**config.mk**
```make
export PLATFORM = ihp-sg13g2
export DESIGN_NAME = mem_lane_reader
export DESIGN_NICKNAME = d
export VERILOG_FILES = /design/src/rtl/hist_pkg.sv /design/src/rtl/lane_unpacker.sv /design/src/rtl/mem_lane_reader.sv
export SDC_FILE = /design/constraint.sdc
export NUM_CORES = 1
export LEC_CHECK = 0
export BUFFER_PORTS_ARGS = -buffer_cell sg13g2_buf_4
export CORE_MARGIN = 20
export CORE_UTILIZATION = 40
export CTS_CLUSTER_DIAMETER = 120
export DETAILED_ROUTE_END_ITERATION = 6
export PLACE_DENSITY_LB_ADDON = 0.12
export SLEW_MARGIN = 20
export SYNTH_ARGS = -nofsm -noshare
export SYNTH_HDL_FRONTEND = slang
export SYNTH_HIERARCHICAL = 1
export SYNTH_SLANG_ARGS = --single-unit
```
**constraint.sdc**
```tcl
create_clock -name clk -period 1.6 [get_ports clk]
set_clock_uncertainty 0.1 [all_clocks]
set_input_delay 0.16 -clock clk [delete_from_list [all_inputs] [get_ports clk]]
set_output_delay 0.16 -clock clk [all_outputs]
set_load 0.05 [all_outputs]
```
**src/rtl/hist_pkg.sv**
```systemverilog
// Shared types and constants for the histogram read path.
// Word/element geometry and the lane reader FSM encoding.
package hist_pkg;

  localparam int DATA_W = 128;
  localparam int ELEM_W = 16;
  localparam int LANES  = DATA_W / ELEM_W;
  localparam int ADDR_W = 8;

  typedef logic [DATA_W-1:0] word_t;
  typedef logic [ELEM_W-1:0] elem_t;

  typedef enum logic [2:0] {
    IDLE,
    REQ,
    WAIT,
    STREAM,
    DONE
  } rd_state_t;

endpackage

```
**src/rtl/lane_unpacker.sv**
```systemverilog
// Holds one fetched memory word and walks its lanes.
// Lane 0 (least significant element) is presented first.
module lane_unpacker #(
  parameter int DATA_W = hist_pkg::DATA_W,
  parameter int ELEM_W = hist_pkg::ELEM_W
) (
  input  logic              clk,
  input  logic              rst_n,
  input  logic              cap_i,
  input  logic [DATA_W-1:0] word_i,
  input  logic              adv_i,
  output logic [ELEM_W-1:0] elem_o,
  output logic              last_lane_o
);

  localparam int LANES = DATA_W / ELEM_W;
  localparam int IDX_W = (LANES > 1) ? $clog2(LANES) : 1;

  logic [DATA_W-1:0] buf_q, buf_d;
  logic [IDX_W-1:0]  idx_q, idx_d;

  assign last_lane_o = (idx_q == IDX_W'(LANES - 1));
  assign elem_o      = buf_q[ELEM_W*idx_q +: ELEM_W];

  always_comb begin
    buf_d = buf_q;
    idx_d = idx_q;
    if (cap_i) begin
      buf_d = word_i;
      idx_d = '0;
    end else if (adv_i) begin
      idx_d = last_lane_o ? '0 : idx_q + 1'b1;
    end
  end

  always_ff @(posedge clk) begin
    if (!rst_n) begin
      buf_q <= '0;
      idx_q <= '0;
    end else begin
      buf_q <= buf_d;
      idx_q <= idx_d;
    end
  end

endmodule

```
**src/rtl/mem_lane_reader.sv**
```systemverilog
// Fetches a run of memory words, one at a time, and streams
// their 16-bit lanes to the histogram datapath.
module mem_lane_reader
  import hist_pkg::*;
#(
  parameter int DATA_W = hist_pkg::DATA_W,
  parameter int ELEM_W = hist_pkg::ELEM_W,
  parameter int ADDR_W = hist_pkg::ADDR_W,
  parameter int RD_LAT = 1
) (
  input  logic              clk,
  input  logic              rst_n,
  input  logic              start,
  input  logic [ADDR_W-1:0] base_addr,
  input  logic [ADDR_W:0]   num_words,
  output logic [ADDR_W-1:0] mem_addr,
  output logic              mem_rd_en,
  input  logic [DATA_W-1:0] mem_rdata,
  output logic              out_valid,
  input  logic              out_ready,
  output logic [ELEM_W-1:0] out_data,
  output logic              out_last,
  output logic              busy,
  output logic              done
);

  localparam int LAT_W = (RD_LAT > 1) ? $clog2(RD_LAT) : 1;

  rd_state_t         state_q, state_d;
  logic [ADDR_W-1:0] addr_q, addr_d;
  logic [ADDR_W:0]   words_q, words_d;
  logic [LAT_W-1:0]  lat_q, lat_d;

  logic              lat_end;
  logic              cap;
  logic              hs;
  logic              last_lane;
  logic              final_word;
  logic [ELEM_W-1:0] elem;

  assign lat_end    = (lat_q == LAT_W'(RD_LAT - 1));
  assign cap        = (state_q == WAIT) && lat_end;
  assign hs         = (state_q == STREAM) && out_ready;
  assign final_word = (words_q == (ADDR_W+1)'(1));

  lane_unpacker #(
    .DATA_W(DATA_W),
    .ELEM_W(ELEM_W)
  ) u_unpack (
    .clk        (clk),
    .rst_n      (rst_n),
    .cap_i      (cap),
    .word_i     (mem_rdata),
    .adv_i      (hs),
    .elem_o     (elem),
    .last_lane_o(last_lane)
  );

  always_ff @(posedge clk) begin
    if (!rst_n) begin
      state_q <= IDLE;
      addr_q  <= '0;
      words_q <= '0;
      lat_q   <= '0;
    end else begin
      state_q <= state_d;
      addr_q  <= addr_d;
      words_q <= words_d;
      lat_q   <= lat_d;
    end
  end

  always_comb begin
    state_d = state_q;
    unique case (state_q)
      IDLE: begin
        if (start) begin
          state_d = (num_words == '0) ? DONE : REQ;
        end
      end
      REQ:  state_d = WAIT;
      WAIT: begin
        if (lat_end) state_d = STREAM;
      end
      STREAM: begin
        if (hs && last_lane) begin
          state_d = final_word ? DONE : REQ;
        end
      end
      DONE:    state_d = IDLE;
      default: state_d = IDLE;
    endcase
  end

  // Address and word count move together on the last lane handshake.
  always_comb begin
    addr_d  = addr_q;
    words_d = words_q;
    lat_d   = lat_q;
    if (state_q == IDLE && start) begin
      addr_d  = base_addr;
      words_d = num_words;
    end
    if (state_q == REQ) lat_d = '0;
    if (state_q == WAIT && !lat_end) lat_d = lat_q + 1'b1;
    if (hs && last_lane) begin
      addr_d  = addr_q + 1'b1;
      words_d = words_q - 1'b1;
    end
  end

  always_comb begin
    mem_rd_en = (state_q == REQ);
    mem_addr  = addr_q;
    out_valid = (state_q == STREAM);
    out_data  = out_valid ? elem : '0;
    out_last  = out_valid && last_lane && final_word;
    busy      = (state_q != IDLE);
    done      = (state_q == DONE);
  end

endmodule
```
* After elaboration in Yosys (flattened, before gate mapping)
Index checks and enable logic that the tools add are counted.
** Word-level totals
- Register bits :: 152
- Bits of input ports :: 149
- Output and inout port bits :: 29
- Word-level logic and storage cells :: 50
** Operators by class
- Add/sub/neg operators :: 4
- Equal/unequal tests :: 9
- Shift-type cells :: 1
- Muxes and demuxes :: 14
- Bitwise operators :: 2
- Reduce and logical (&&, ||, !) cells :: 14
** Operator list (count)
- 128-bit by 8-bit indexed part select with 16-bit output :: 1
- 3-bit two-way mux :: 6
- 9-bit two-way mux :: 2
- 16-bit two-way mux :: 1
- 8-bit two-way mux :: 2
- 3-bit one-hot mux with 4 select lines :: 1
- 9-bit by 1-bit equality test with 1-bit output, second input constant :: 1
- 9-bit logical NOT :: 1
- 9-bit by 1-bit subtractor with 9-bit output, second input constant :: 1
- 8-bit by 1-bit adder with 8-bit output, second input constant :: 1
- 1-bit logical AND :: 7
- 3-bit by 2-bit equality test with 1-bit output, second input constant :: 2
- 3-bit equality test, second input constant :: 2
- 2-bit inequality test, second input constant :: 2
- 2-bit nonzero test :: 2
- 3-bit by 1-bit adder with 3-bit output, second input constant :: 1
- 3-bit by 1-bit equality test with 1-bit output, second input constant :: 1
- 3-bit logical NOT :: 1
- 3-bit AND reduction :: 1
- 3-bit nonzero test :: 1
- 1-bit two-way mux :: 2
- 2-bit by 1-bit inequality test with 1-bit output, second input constant :: 1
- 1-bit NOT :: 2
- 2-bit OR reduction :: 1
- 1-bit adder, second input constant :: 1

* Longest topological paths before layout
Gate-level depths: netlist of run 1.
- Depth after elaboration :: 5
- Gate-level depth with buffers :: 8
- Mapped depth without buffers :: 6

* Modules after synthesis
The synthesis of run 1 kept the hierarchy.
** By module, submodules not included
- lane_unpacker :: times used 1, cells each 486, area an instance 12555.6 sq um, sequential area each 6417.5 sq um
- mem_lane_reader :: times used 1, cells each 177, area an instance 2490.8 sq um, sequential area each 979.8 sq um

* Worst setup path after synthesis of run 1
No wires, ideal clock.
- Path type :: reg-to-reg
- Start point :: register u_unpack.idx_q[2]
- End point :: register addr_q[5] (netlist: mem_addr[5])
- Setup time :: 0.138 ns
- Data arrival time :: 1.179 ns
- Data required time :: 1.362 ns
- Setup slack :: 0.182 ns
- Stages on the path, launching flop included :: 9
- Path buffers :: 3
- Clock period less this slack :: 1.418 ns
- Cell sequence :: dfrbpq_1 buf_4 buf_2 and3_1 and3_1 and3_1 buf_1 nand3_1 a221oi_1
** Between the ends
- Word-level cells in the longest chain between the ends :: 3
- Elaborated cells between the ends (all ways) :: 4
- Classes of those cells :: eq/ne (1); mux (1); reduce/logical (2)
** RTL lines
- start, declared :: RTL line lane_unpacker.sv:20 : logic [IDX_W-1:0] idx_q, idx_d;
- start signal, assigned :: RTL line lane_unpacker.sv:42 : idx_q <= idx_d;
- 3-bit equality test (*) :: RTL line lane_unpacker.sv:22 : assign last_lane_o = (idx_q == IDX_W'(LANES - 1));
- via last_lane :: RTL line mem_lane_reader.sv:37 : logic last_lane;
- 1-bit logical AND (*) :: RTL line mem_lane_reader.sv:106 : if (hs && last_lane) begin
- 8-bit two-way mux / 2-bit nonzero test (equally long branches)
- end signal, assigned :: RTL line mem_lane_reader.sv:67 : addr_q <= addr_d;
- end, declared :: RTL line mem_lane_reader.sv:30 : logic [ADDR_W-1:0] addr_q, addr_d;
The timed path passes the listed nets; every way through them passes the cells marked *.
A chain may end at the register's enable or synchronous reset.

* Final worst setup path of run 1
- Start point :: register u_unpack.idx_q[0]
- End point :: output port out_data[5]
** Between the ends
- Word-level cells in the longest chain between the ends :: 2
** RTL lines
- 128-bit by 8-bit indexed part select with 16-bit output :: RTL line lane_unpacker.sv:23 : assign elem_o = buf_q[ELEM_W*idx_q +: ELEM_W];
- via elem[5] :: RTL line mem_lane_reader.sv:39 : logic [ELEM_W-1:0] elem;
- 16-bit two-way mux :: RTL line mem_lane_reader.sv:116 : out_data = out_valid ? elem : '0;
- end, declared :: RTL line mem_lane_reader.sv:21 : output logic [ELEM_W-1:0] out_data,
The timed path passes the listed nets, and every way through them passes these cells.

==> key figures, run 1 <==
Floorplan
  – Area enclosed by the die boundary: 54700 sq um
  – I/O pin count: 178
  – Area of the core region: 36600 sq um
  – Horizontal die dimension: 234 um
  – Tap cells: 0
  – Count of standard-cell rows: 50
  – Initial Util: 41.2%
  – Die Span Y: 234 um

Logic synthesis
  – Most instantiated flip-flop cell in the synthesis netlist: sg13g2_dfrbpq_1
  – Mapped Cells: 663
  – Register bit count reported by yosys: 151
  – Sequential cell area fraction in the yosys report: 49.2%
  – Yosys synthesis warning count: 4
  – Post-synthesis area per instance: 22.7 sq um
  – Post-Synthesis Cell Area: 15000 sq um
  – Post-synthesis cell type count: 36

Final layout
  – Commonest non-fill, non-tap cells in the layout: sg13g2_buf_4 (179), sg13g2_tiehi (151), sg13g2_dlygate4sd3_1 (148), sg13g2_dfrbpq_1 (144), sg13g2_mux2_1 (144)
  – Ant. Diodes: 0
  – Total Nets Final: 1382
  – Final cell count without fillers: 1240
  – Filler cell count: 1775
  – Layout-stage area growth over the synthesis result: 50.2%
  – Share of cells above drive strength 1: 22.7%
  – Most frequent standard cell in the layout excluding fill and tap cells: sg13g2_buf_4
  – Non-Filler Cell Area, Final: 22600 sq um

STA
  – Total count of hold-check failures in the final report: 0
  – Number of max-fanout violations in the final report: 1
  – Number of endpoints failing setup at the final stage: 1
  – Final slew viol count: 0
  – Post-Route Hold Slack: 0.208 ns
  – Setup WS post-layout: -0.0176 ns
  – Unrepaired setup endpoints after global routing: true
  – Maximum achievable frequency: 0.618 GHz
  – Final critical path time including I/O delays and setup: 1.62 ns
  – Least-Margin Pin Slew: 0.304 ns
  – Max transition margin: 87.9%
  – Period Utilization, post-route: 101%

Placed design
  – DP Wirelength: 25.4 mm
  – Pre-CTS setup slack: 0.148 ns
  – Count of input and output buffers: 177
  – Global placement routability congestion: 0.544
  – Instance area after placement: 18300 sq um
  – Placed Instances: 1024

Drt
  – Routed via count divided by cell count: 5.09
  – Drt first pass iters: 4
  – Post-DR wirelength/cell: 27.0 um
  – Iteration-0 DRC Markers: 253
  – Detailed-route via count: 6317
  – Post-detailed-route count of antenna-violating nets: 0
  – Overall routed net length: 33.5 mm
  – # DRC: 0

Critical path
  – WP data required: 1.34 ns
  – Element type at the critical path end: primary output
  – WS Path Type: flop to primary output
  – Startpoint kind of the worst setup timing path: flop
  – CP Data Arrival Time: 1.36 ns
  – Largest fanout on the critical path: 5

Clocking
  – Insertion delay to the later sink of the worst-skew pair: 0.37 ns
  – Clk Tree Root Cell: sg13g2_buf_8
  – Level count of the clock H-tree: 5
  – Clock Path Buffers: 3
  – CTS tree: done
  – Clock edge transition at the registers on the reported setup and hold paths: 0.03 ns
  – Clock Sinks: 151
  – CTS buffer count: 49

GRT
  – Largest net degree at the start of global routing: 17
  – First-pass GRT wire length: 50.5 mm
  – Global route total overflow: 0
  – Initial antenna violation count: 0
  – Via count of the first global-routing pass: 7114
  – Overall track demand over capacity in global routing: 8.14%

Status
  – Failing checks: fanout limit, setup timing
  – Outcome: complete, but fails checks

Power and ir drop
  – Peak ir drop on the vdd network: 0.0121 V
  – Power per cell area: 504 nW/um^2
  – Leakage power figure: 1090 nW

Flow run
  – Max-cap check violation count: 0

Min path
  – Class of the worst hold path: flop to flop
[path summary, 6_finish.rpt]
path	slack [ns]	depth (start not counted)	from	to
worst max register to register	0.13	8	state_q[2]$_SDFFE_PN0P_	u_unpack/buf_q[78]$_SDFFE_PN0P_
worst min register to register	0.21	1	state_q[1]$_SDFFE_PN0P_	state_q[1]$_SDFFE_PN0P_
worst max-delay path	-0.02	6	u_unpack/idx_q[0]$_SDFFE_PP0P_	out_data[5]
worst min-delay path	0.21	1	state_q[1]$_SDFFE_PN0P_	state_q[1]$_SDFFE_PN0P_
[Yosys cell counts, types with 7 or more instances]
cell             instances  area share (%)
sg13g2_a21oi_1          15            0.90
sg13g2_a221oi_1          7            0.68
sg13g2_a22oi_1          11            0.79
sg13g2_and2_1          146             8.8
sg13g2_and3_1           10            0.84
sg13g2_buf_1            15            0.72
sg13g2_buf_16           16             4.8
sg13g2_buf_2             8            0.48
sg13g2_buf_8             7             1.1
sg13g2_dfrbpq_1        151              49
sg13g2_inv_1             8            0.29
sg13g2_mux2_1          144              17
sg13g2_mux4_1           32             8.1
sg13g2_nand3_1          13            0.78
sg13g2_nor2_1           17            0.82
sg13g2_nor3_1           12            0.72
sg13g2_o21ai_1          10            0.60
[power by group]
| part | internal [mW] | switching [mW] | total [mW] |
|---|---|---|---|
| combinational | 0.969 | 0.546 | 1.51 |
| sequential | 5.47 | 0.114 | 5.58 |
| clock | 2.98 | 1.31 | 4.29 |
[cells by family after synthesis]
kind of cell           synth area share, %
buffers and inverters                 7.87
flip-flops                            49.2
other                               0.0965
AND/OR/NAND/NOR                       14.0
XOR/XNOR                             0.289
AO/OA/AOI/OAI                         3.06
multiplexers                          25.5
[layer usage]
metal	track usage (%)	routed length, um	part of all wire (%)
Metal2	20.9	18800	56
Metal3	12.6	14300	43
Metal4	0	318	0.95
Metal5	0	7	0.021
[critical path, cell delays in order, from the launching register on]
cell and delay [ns]:
sg13g2_dfrbpq_2 0.22, sg13g2_buf_2 0.10, sg13g2_buf_8 0.09, sg13g2_mux4_1 0.26, sg13g2_mux2_1 0.14, sg13g2_and2_1 0.09, sg13g2_buf_8 0.10
[sequential cells by signal, indices dropped and copies added (netlist names)]
name,cells
u_unpack/buf_q,128
words_q,9
mem_addr,8
state_q,3
u_unpack/idx_q,3
[through the flow]
stage                     power (mW)  utilization, %  TNS, ns
after global placement          6.87            50.1        0
after global routing            11.8            61.8   -0.949
after detailed placement        6.87            50.1        0
final                           11.4            61.8  -0.0176
after floorplan                 6.57               -        0
after CTS                       11.4            61.5   -0.433
[final cells by class]
class / instances / area (sq um) / share of cell area (%)
repair buffers: 420 / 6030 / 26.7
inverters: 9 / 54.4 / 0.241
tie cells: 151 / 1100 / 4.85
clock inverters: 9 / 49.0 / 0.217
clock buffers: 49 / 1500 / 6.65
flip-flops and latches: 151 / 7410 / 32.8
multi-input cells: 451 / 6470 / 28.6
[repair_timing]
action | 4_1_cts | 5_1_grt
gates resized for setup | 27 | 18
endpoints found under the hold margin | 146 | 0
pin swaps | 1 | 4
setup buffers | 3 | 7
setup endpoints to repair | 18 | 40
hold buffers | 148 | 0
Note: power is estimated with default switching activity, not from simulation.
==> inputs of run 2 (changes only) <==
--- a/config.mk
+++ b/config.mk
@@ -7,7 +7,7 @@
 export LEC_CHECK = 0
 export BUFFER_PORTS_ARGS = -buffer_cell sg13g2_buf_4
 export CORE_MARGIN = 20
-export CORE_UTILIZATION = 40
+export CORE_UTILIZATION = 50
 export CTS_CLUSTER_DIAMETER = 120
 export DETAILED_ROUTE_END_ITERATION = 6
 export PLACE_DENSITY_LB_ADDON = 0.12
==> run 2 against run 1 <==
  * The flow still finishes with violations (fanout limit, setup timing)
  * First-iteration DRC count is 33% higher
  * Clock-buffer cell count stayed put
  * Routed wire length is 3.6% higher
  * Non-clock buffer count is 14 higher
  * Cell area is 0.78% higher
  * Critical path depth stayed put
  * Worst setup slack worse by 0.010 ns
  * Die area is 17% lower
  * Clock power hardly changed
  * Largest cell class unchanged
  * Highest routed layer unchanged
==> key figures, run 2 (synthesis gave the netlist of run 1 again) <==
Placed design
  – Global placement routability congestion: 0.554
  – Instance area after placement: 18300 sq um
  – Placed Instances: 1021
  – Count of input and output buffers: 177
  – DP Wirelength: 25.6 mm

Power and ir drop
  – Combinational share of power: 13.6%
  – Part of the power in registers: 48.8%
  – Overall power after layout: 11.4 mW
  – Net switching share of the total power: 17.6%
  – Pint: 9.43 mW
  – Leakage power figure: 666 nW
  – Power per cell area: 502 nW/um^2
  – Psw: 2.02 mW
  – Peak ir drop on the vdd network: 0.0157 V
  – Fraction of power consumed by the clock network: 37.6%

Final layout
  – Ant. Diodes: 0
  – Flip-flop count of the largest register, all copies and words added: 128
  – Final core utilization: 77.3%
  – Share of cells above drive strength 1: 22.5%
  – Filler cell count: 1051
  – Layout-stage area growth over the synthesis result: 51.4%
  – Most frequent standard cell in the layout excluding fill and tap cells: sg13g2_buf_4
  – Commonest non-fill, non-tap cells in the layout: sg13g2_buf_4 (173), sg13g2_tiehi (151), sg13g2_dlygate4sd3_1 (147), sg13g2_dfrbpq_1 (146), sg13g2_mux2_1 (144)
  – Total area of multi-input combinational cells: 6480 sq um
  – Register area: 7410 sq um
  – Largest register by flop count: u_unpack/buf_q
  – Final cell count without fillers: 1254
  – Total Nets Final: 1396
  – Non-Filler Cell Area, Final: 22800 sq um

Critical path
  – Crit-path slowest cell: sg13g2_mux4_1
  – Buffers and inverters on the worst path: 3
  – Delay of the slowest cell on the worst path: 0.25 ns
  – Largest fanout on the critical path: 7
  – WS Path Type: flop to primary output
  – Critical Path, Cell by Cell: buf_16 -> buf_2 -> mux4_1 -> mux2_1 -> and2_1 -> buf_4
  – WP data required: 1.34 ns
  – Startpoint kind of the worst setup timing path: flop
  – Element type at the critical path end: primary output
  – CP Data Arrival Time: 1.37 ns
  – CP top delay family: multiplexers
  – Minimum setup slack among reg-to-reg paths: 0.01 ns

Clocking
  – Clock edge transition at the registers on the reported setup and hold paths: 0.03 ns
  – Level count of the clock H-tree: 5
  – Insertion delay to the later sink of the worst-skew pair: 0.37 ns
  – CTS buffer count: 49
  – Clock Sinks: 151
  – Clk Tree Root Cell: sg13g2_buf_8
  – Clock Path Buffers: 3
  – CTS tree: done

STA
  – Total count of hold-check failures in the final report: 0
  – Maximum achievable frequency: 0.614 GHz
  – Number of endpoints failing setup at the final stage: 8
  – Number of max-fanout violations in the final report: 1
  – Max transition margin: 86.5%
  – Final critical path time including I/O delays and setup: 1.63 ns
  – Total negative slack: -0.118 ns
  – Unrepaired setup endpoints after global routing: true
  – Final slew viol count: 0
  – Setup WS post-layout: -0.0278 ns
  – Least-Margin Pin Slew: 0.339 ns
  – Period Utilization, post-route: 102%

Drt
  – Post-DR wirelength/cell: 27.7 um
  – Drt first pass iters: 5
  – Routed via count divided by cell count: 5.33
  – # DRC: 0
  – Iteration-0 DRC Markers: 337
  – Post-detailed-route count of antenna-violating nets: 0
  – Detailed-route via count: 6686
  – Overall routed net length: 34.7 mm

GRT
  – Global route total overflow: 0
  – Largest net degree at the start of global routing: 17
  – Overall track demand over capacity in global routing: 10.1%
  – Via count of the first global-routing pass: 7358
  – First-pass GRT wire length: 52.0 mm
  – Initial antenna violation count: 0

Floorplan
  – Count of standard-cell rows: 45
  – Initial Util: 51.0%
  – Tap cells: 0
  – Area enclosed by the die boundary: 45600 sq um
  – Area of the core region: 29500 sq um
  – Die Span Y: 213 um
  – Horizontal die dimension: 213 um
  – I/O pin count: 178

Status
  – Failing checks: fanout limit, setup timing
  – Outcome: complete, but fails checks

Flow run
  – Max-cap check violation count: 0

Min path
  – Class of the worst hold path: input pin to flop
run 2: per-layer routing:
layer,global-route usage [%],vias to the layer above,routed length [um]
Metal1,-,3539,-
Metal5,0,-,22
Metal2,27.4,2991,19800
Metal3,14.3,154,14000
Metal4,0.147,2,920
run 2: worst paths after layout:
| check | depth (start not counted) | start | endpoint |
|---|---|---|---|
| max reg2reg | 11 | words_q[5]$_SDFFE_PN0P_ | state_q[2]$_SDFFE_PN0P_ |
| min reg2reg | 1 | state_q[1]$_SDFFE_PN0P_ | state_q[1]$_SDFFE_PN0P_ |
| max | 6 | u_unpack/idx_q[0]$_SDFFE_PP0P_ | out_data[13] |
| min | 4 | out_ready | u_unpack/idx_q[0]$_SDFFE_PP0P_ |
run 2: repair_timing:
item / CTS / global route
cloned: 0 / 0
pin swaps: 2 / 4
setup endpoints to repair: 18 / 30
gates resized for setup: 39 / 13
setup buffers: 21 / 7
hold endpoints to repair: 147 / 0
hold buffers: 147 / 0
run 2: tightest hold or removal path, stage by stage:
cell and delay (ns):
sg13g2_buf_4 0.07, sg13g2_and2_1 0.10, sg13g2_xnor2_1 0.10, sg13g2_nor2_1 0.03
run 2: metrics by stage:
| step | hold slack [ns] | setup WS, ns |
|---|---|---|
| floorplan | 0.149 | 0.182 |
| global placement | 0.208 | 0.199 |
| detailed placement | 0.212 | 0.0235 |
| CTS | 0.0193 | -0.0480 |
| global route | 0.0312 | -0.0989 |
| finish | 0.0292 | -0.0278 |
run 2: final cells by class:
cell class	instances	area share, %
Clock inverter	9	0.215
Timing Repair Buffer	434	27.2
Clock buffer	49	6.60
Inverter	9	0.239
Tie cell	151	4.81
Multi-Input combinational cell	451	28.4
Sequential cell	151	32.5
run 2: power by group through the flow:
| stage | registers [mW] | logic, mW | clock network, mW |
|---|---|---|---|
| finish | 5.58 | 1.56 | 4.30 |
| global route | 5.60 | 1.66 | 4.51 |
| CTS | 5.58 | 1.52 | 4.33 |
| detailed placement | 5.62 | 1.26 | 0 |
| global placement | 5.61 | 1.23 | 0 |
| floorplan | 5.60 | 0.967 | 0 |
==> inputs of run 3 (changes only) <==
--- a/config.mk
+++ b/config.mk
@@ -5,6 +5,7 @@
 export SDC_FILE = /design/constraint.sdc
 export NUM_CORES = 1
 export LEC_CHECK = 0
+export ABC_AREA = 1
 export BUFFER_PORTS_ARGS = -buffer_cell sg13g2_buf_4
 export CORE_MARGIN = 20
 export CORE_UTILIZATION = 50
==> run 3 against run 2 <==
  * The flow still finishes with violations (fanout limit, setup timing)
  * Sequential cell count unchanged
  * Power up 15%
  * Worst setup slack worse by 0.071 ns
  * Hold slack better by 0.018 ns
  * Cell area up 6.3%
  * Non-clock buffer count up 51
  * Synthesized cell count up 58%
  * Combinational power up 56%
  * Die area about the same
  * Global-route usage up 1.8 points
  * Sequential power up 15%
  * Register-to-register slack better by 0.11 ns
==> key figures, run 3 <==
Power and ir drop
  – Overall power after layout: 13.2 mW
  – Leakage power figure: 580 nW
  – Peak ir drop on the vdd network: 0.00933 V
  – Power per cell area: 544 nW/um^2

Drt
  – Detailed-route via count: 8965
  – Post-DR wirelength/cell: 25.0 um
  – Drt first pass iters: 5
  – Post-detailed-route count of antenna-violating nets: 0
  – Overall routed net length: 41.7 mm
  – Routed via count divided by cell count: 5.38
  – Iteration-0 DRC Markers: 530
  – # DRC: 0

Floorplan
  – I/O pin count: 178
  – Count of standard-cell rows: 45
  – Area enclosed by the die boundary: 45500 sq um
  – Tap cells: 0
  – Area of the core region: 29400 sq um
  – Horizontal die dimension: 213 um
  – Die Span Y: 213 um
  – Initial Util: 51.1%

Critical path
  – WS Path Type: flop to primary output
  – Largest fanout on the critical path: 7
  – Element type at the critical path end: primary output
  – Startpoint kind of the worst setup timing path: flop
  – CP Data Arrival Time: 1.44 ns
  – WP data required: 1.34 ns

Clocking
  – Clock Path Buffers: 3
  – Clock Sinks: 151
  – CTS buffer count: 49
  – Clock edge transition at the registers on the reported setup and hold paths: 0.03 ns
  – Clk Tree Root Cell: sg13g2_buf_8
  – Insertion delay to the later sink of the worst-skew pair: 0.37 ns
  – Level count of the clock H-tree: 5
  – CTS tree: done

GRT
  – Largest net degree at the start of global routing: 17
  – Via count of the first global-routing pass: 8906
  – Overall track demand over capacity in global routing: 11.9%
  – Initial antenna violation count: 0
  – Global route total overflow: 0
  – First-pass GRT wire length: 61.9 mm

Final layout
  – Layout-stage area growth over the synthesis result: 61.1%
  – Flip-flop count of the largest register, all copies and words added: 128
  – Final core utilization: 82.4%
  – Total area of multi-input combinational cells: 6120 sq um
  – Most frequent standard cell in the layout excluding fill and tap cells: sg13g2_buf_4
  – Total Nets Final: 1809
  – Ant. Diodes: 0
  – Register area: 7410 sq um
  – Largest register by flop count: u_unpack/buf_q
  – Share of cells above drive strength 1: 24.4%
  – Filler cell count: 1077
  – Commonest non-fill, non-tap cells in the layout: sg13g2_buf_4 (165), sg13g2_inv_1 (160), sg13g2_tiehi (151), sg13g2_dlygate4sd3_1 (147)

STA
  – Number of max-fanout violations in the final report: 1
  – Maximum achievable frequency: 0.589 GHz
  – Setup WS post-layout: -0.0985 ns
  – Number of endpoints failing setup at the final stage: 16
  – Final critical path time including I/O delays and setup: 1.70 ns
  – Unrepaired setup endpoints after global routing: true
  – Total count of hold-check failures in the final report: 0
  – Final slew viol count: 0
  – Period Utilization, post-route: 106%
  – Least-Margin Pin Slew: 0.298 ns
  – Post-Route Hold Slack: 0.0470 ns
  – Max transition margin: 88.1%

Logic synthesis
  – Post-Synthesis Cell Area: 15000 sq um
  – Post-synthesis cell type count: 30
  – Post-synthesis area per instance: 14.3 sq um
  – Register bit count reported by yosys: 151
  – Mapped Cells: 1050
  – Largest area contributor in the netlist: sg13g2_dfrbpq_1
  – Most area-consuming cells after synthesis: sg13g2_dfrbpq_1 (49%), sg13g2_a21oi_1 (8.8%), sg13g2_o21ai_1 (8.5%)
  – Most instantiated flip-flop cell in the synthesis netlist: sg13g2_dfrbpq_1
  – Yosys synthesis warning count: 4
  – Portion of synthesized cell area occupied by the leading cell type: 49.2%
  – Sequential cell area fraction in the yosys report: 49.2%
  – Most used standard cells in the synthesized netlist: sg13g2_dfrbpq_1 (151), sg13g2_inv_1 (151), sg13g2_a21oi_1 (146)

Placed design
  – Count of input and output buffers: 177
  – DP Wirelength: 29.2 mm
  – Global placement routability congestion: 0.538

Flow run
  – Max-cap check violation count: 0

Min path
  – Class of the worst hold path: input pin to flop

Status
  – Outcome: complete, but fails checks
  – Failing checks: fanout limit, setup timing
## run 3: area by class of cell
cell class / count / area share [%]
Clock inverter: 9 / 0.202
Multi-Input combinational cell: 662 / 25.3
Tie cell: 151 / 4.53
Timing Repair Buffer: 485 / 29.4
Inverter: 160 / 3.80
Clock buffer: 49 / 6.21
Sequential cell: 151 / 30.6
## run 3: path summary, 6_finish.rpt
kind / start / to / slack [ns] / cells past startpoint
worst max-delay path: u_unpack/idx_q[0]$_SDFFE_PP0P_ / out_data[5] / -0.1 / 11
worst min-delay path: out_ready / u_unpack/idx_q[2]$_SDFFE_PP0P_ / 0.05 / 5
worst max register to register: u_unpack/idx_q[1]$_SDFFE_PP0P_ / mem_addr[6]$_SDFFE_PN0P_ / 0.12 / 11
worst min register to register: u_unpack/buf_q[30]$_SDFFE_PN0P_ / u_unpack/buf_q[30]$_SDFFE_PN0P_ / 0.20 / 2
## run 3: per-layer routing
| metal | share of wire (%) | wire (um) | vias to the layer above | GRT usage (%) |
|---|---|---|---|---|
| Metal1 | - | - | 4627 | - |
| Metal2 | 54 | 22500 | 4029 | 31.7 |
| Metal3 | 41 | 17100 | 305 | 17.4 |
| Metal4 | 4.9 | 2050 | 4 | 0.216 |
| Metal5 | 0.096 | 40 | - | 0 |
## run 3: cell families after synthesis
| kind of cell | share of synthesized area [%] |
|---|---|
| buffers and inverters | 11.8 |
| flip-flops | 49.2 |
| AND/OR/NAND/NOR | 20.0 |
| other | 0.0966 |
| XOR/XNOR | 0.386 |
| AO/OA/AOI/OAI | 18.5 |
## run 3: power breakdown
group	switching (mW)	internal [mW]
Combinational	1.26	1.17
Sequential	0.312	6.12
Clock	1.35	2.98
## run 3: timing repair
| item | 4_1_cts | 5_1_grt |
|---|---|---|
| pin swaps | 31 | 32 |
| setup buffers | 9 | 13 |
| gates resized for setup | 136 | 48 |
| hold buffers | 147 | 0 |
| endpoints found under the setup margin | 17 | 25 |
| gates cloned | 0 | 0 |
| hold endpoints to repair | 147 | 0 |
## run 3: per-stage QoR
stage	TNS [ns]	instances	cell area [sq um]	worst slack, ns
3_5_place_dp	0	1442	19000	0.0930
4_1_cts	-0.769	1655	23900	-0.0695
6_report	-0.970	1667	24200	-0.0985
5_1_grt	-2.41	1667	24200	-0.208
3_3_place_gp	0	1441	19000	0.147
2_1_floorplan	0	1199	16100	0.170
## run 3: worst max-delay path, cell delays in order (launching register included)
cell and delay, ns:
sg13g2_dfrbpq_2 0.20, sg13g2_buf_8 0.10, sg13g2_buf_2 0.08, sg13g2_buf_8 0.07
sg13g2_buf_2 0.09, sg13g2_nor2_1 0.05, sg13g2_nor2_2 0.06, sg13g2_nand2_2 0.07
sg13g2_nor2b_1 0.09, sg13g2_nor2_2 0.05, sg13g2_nor2b_2 0.11, sg13g2_buf_8 0.10
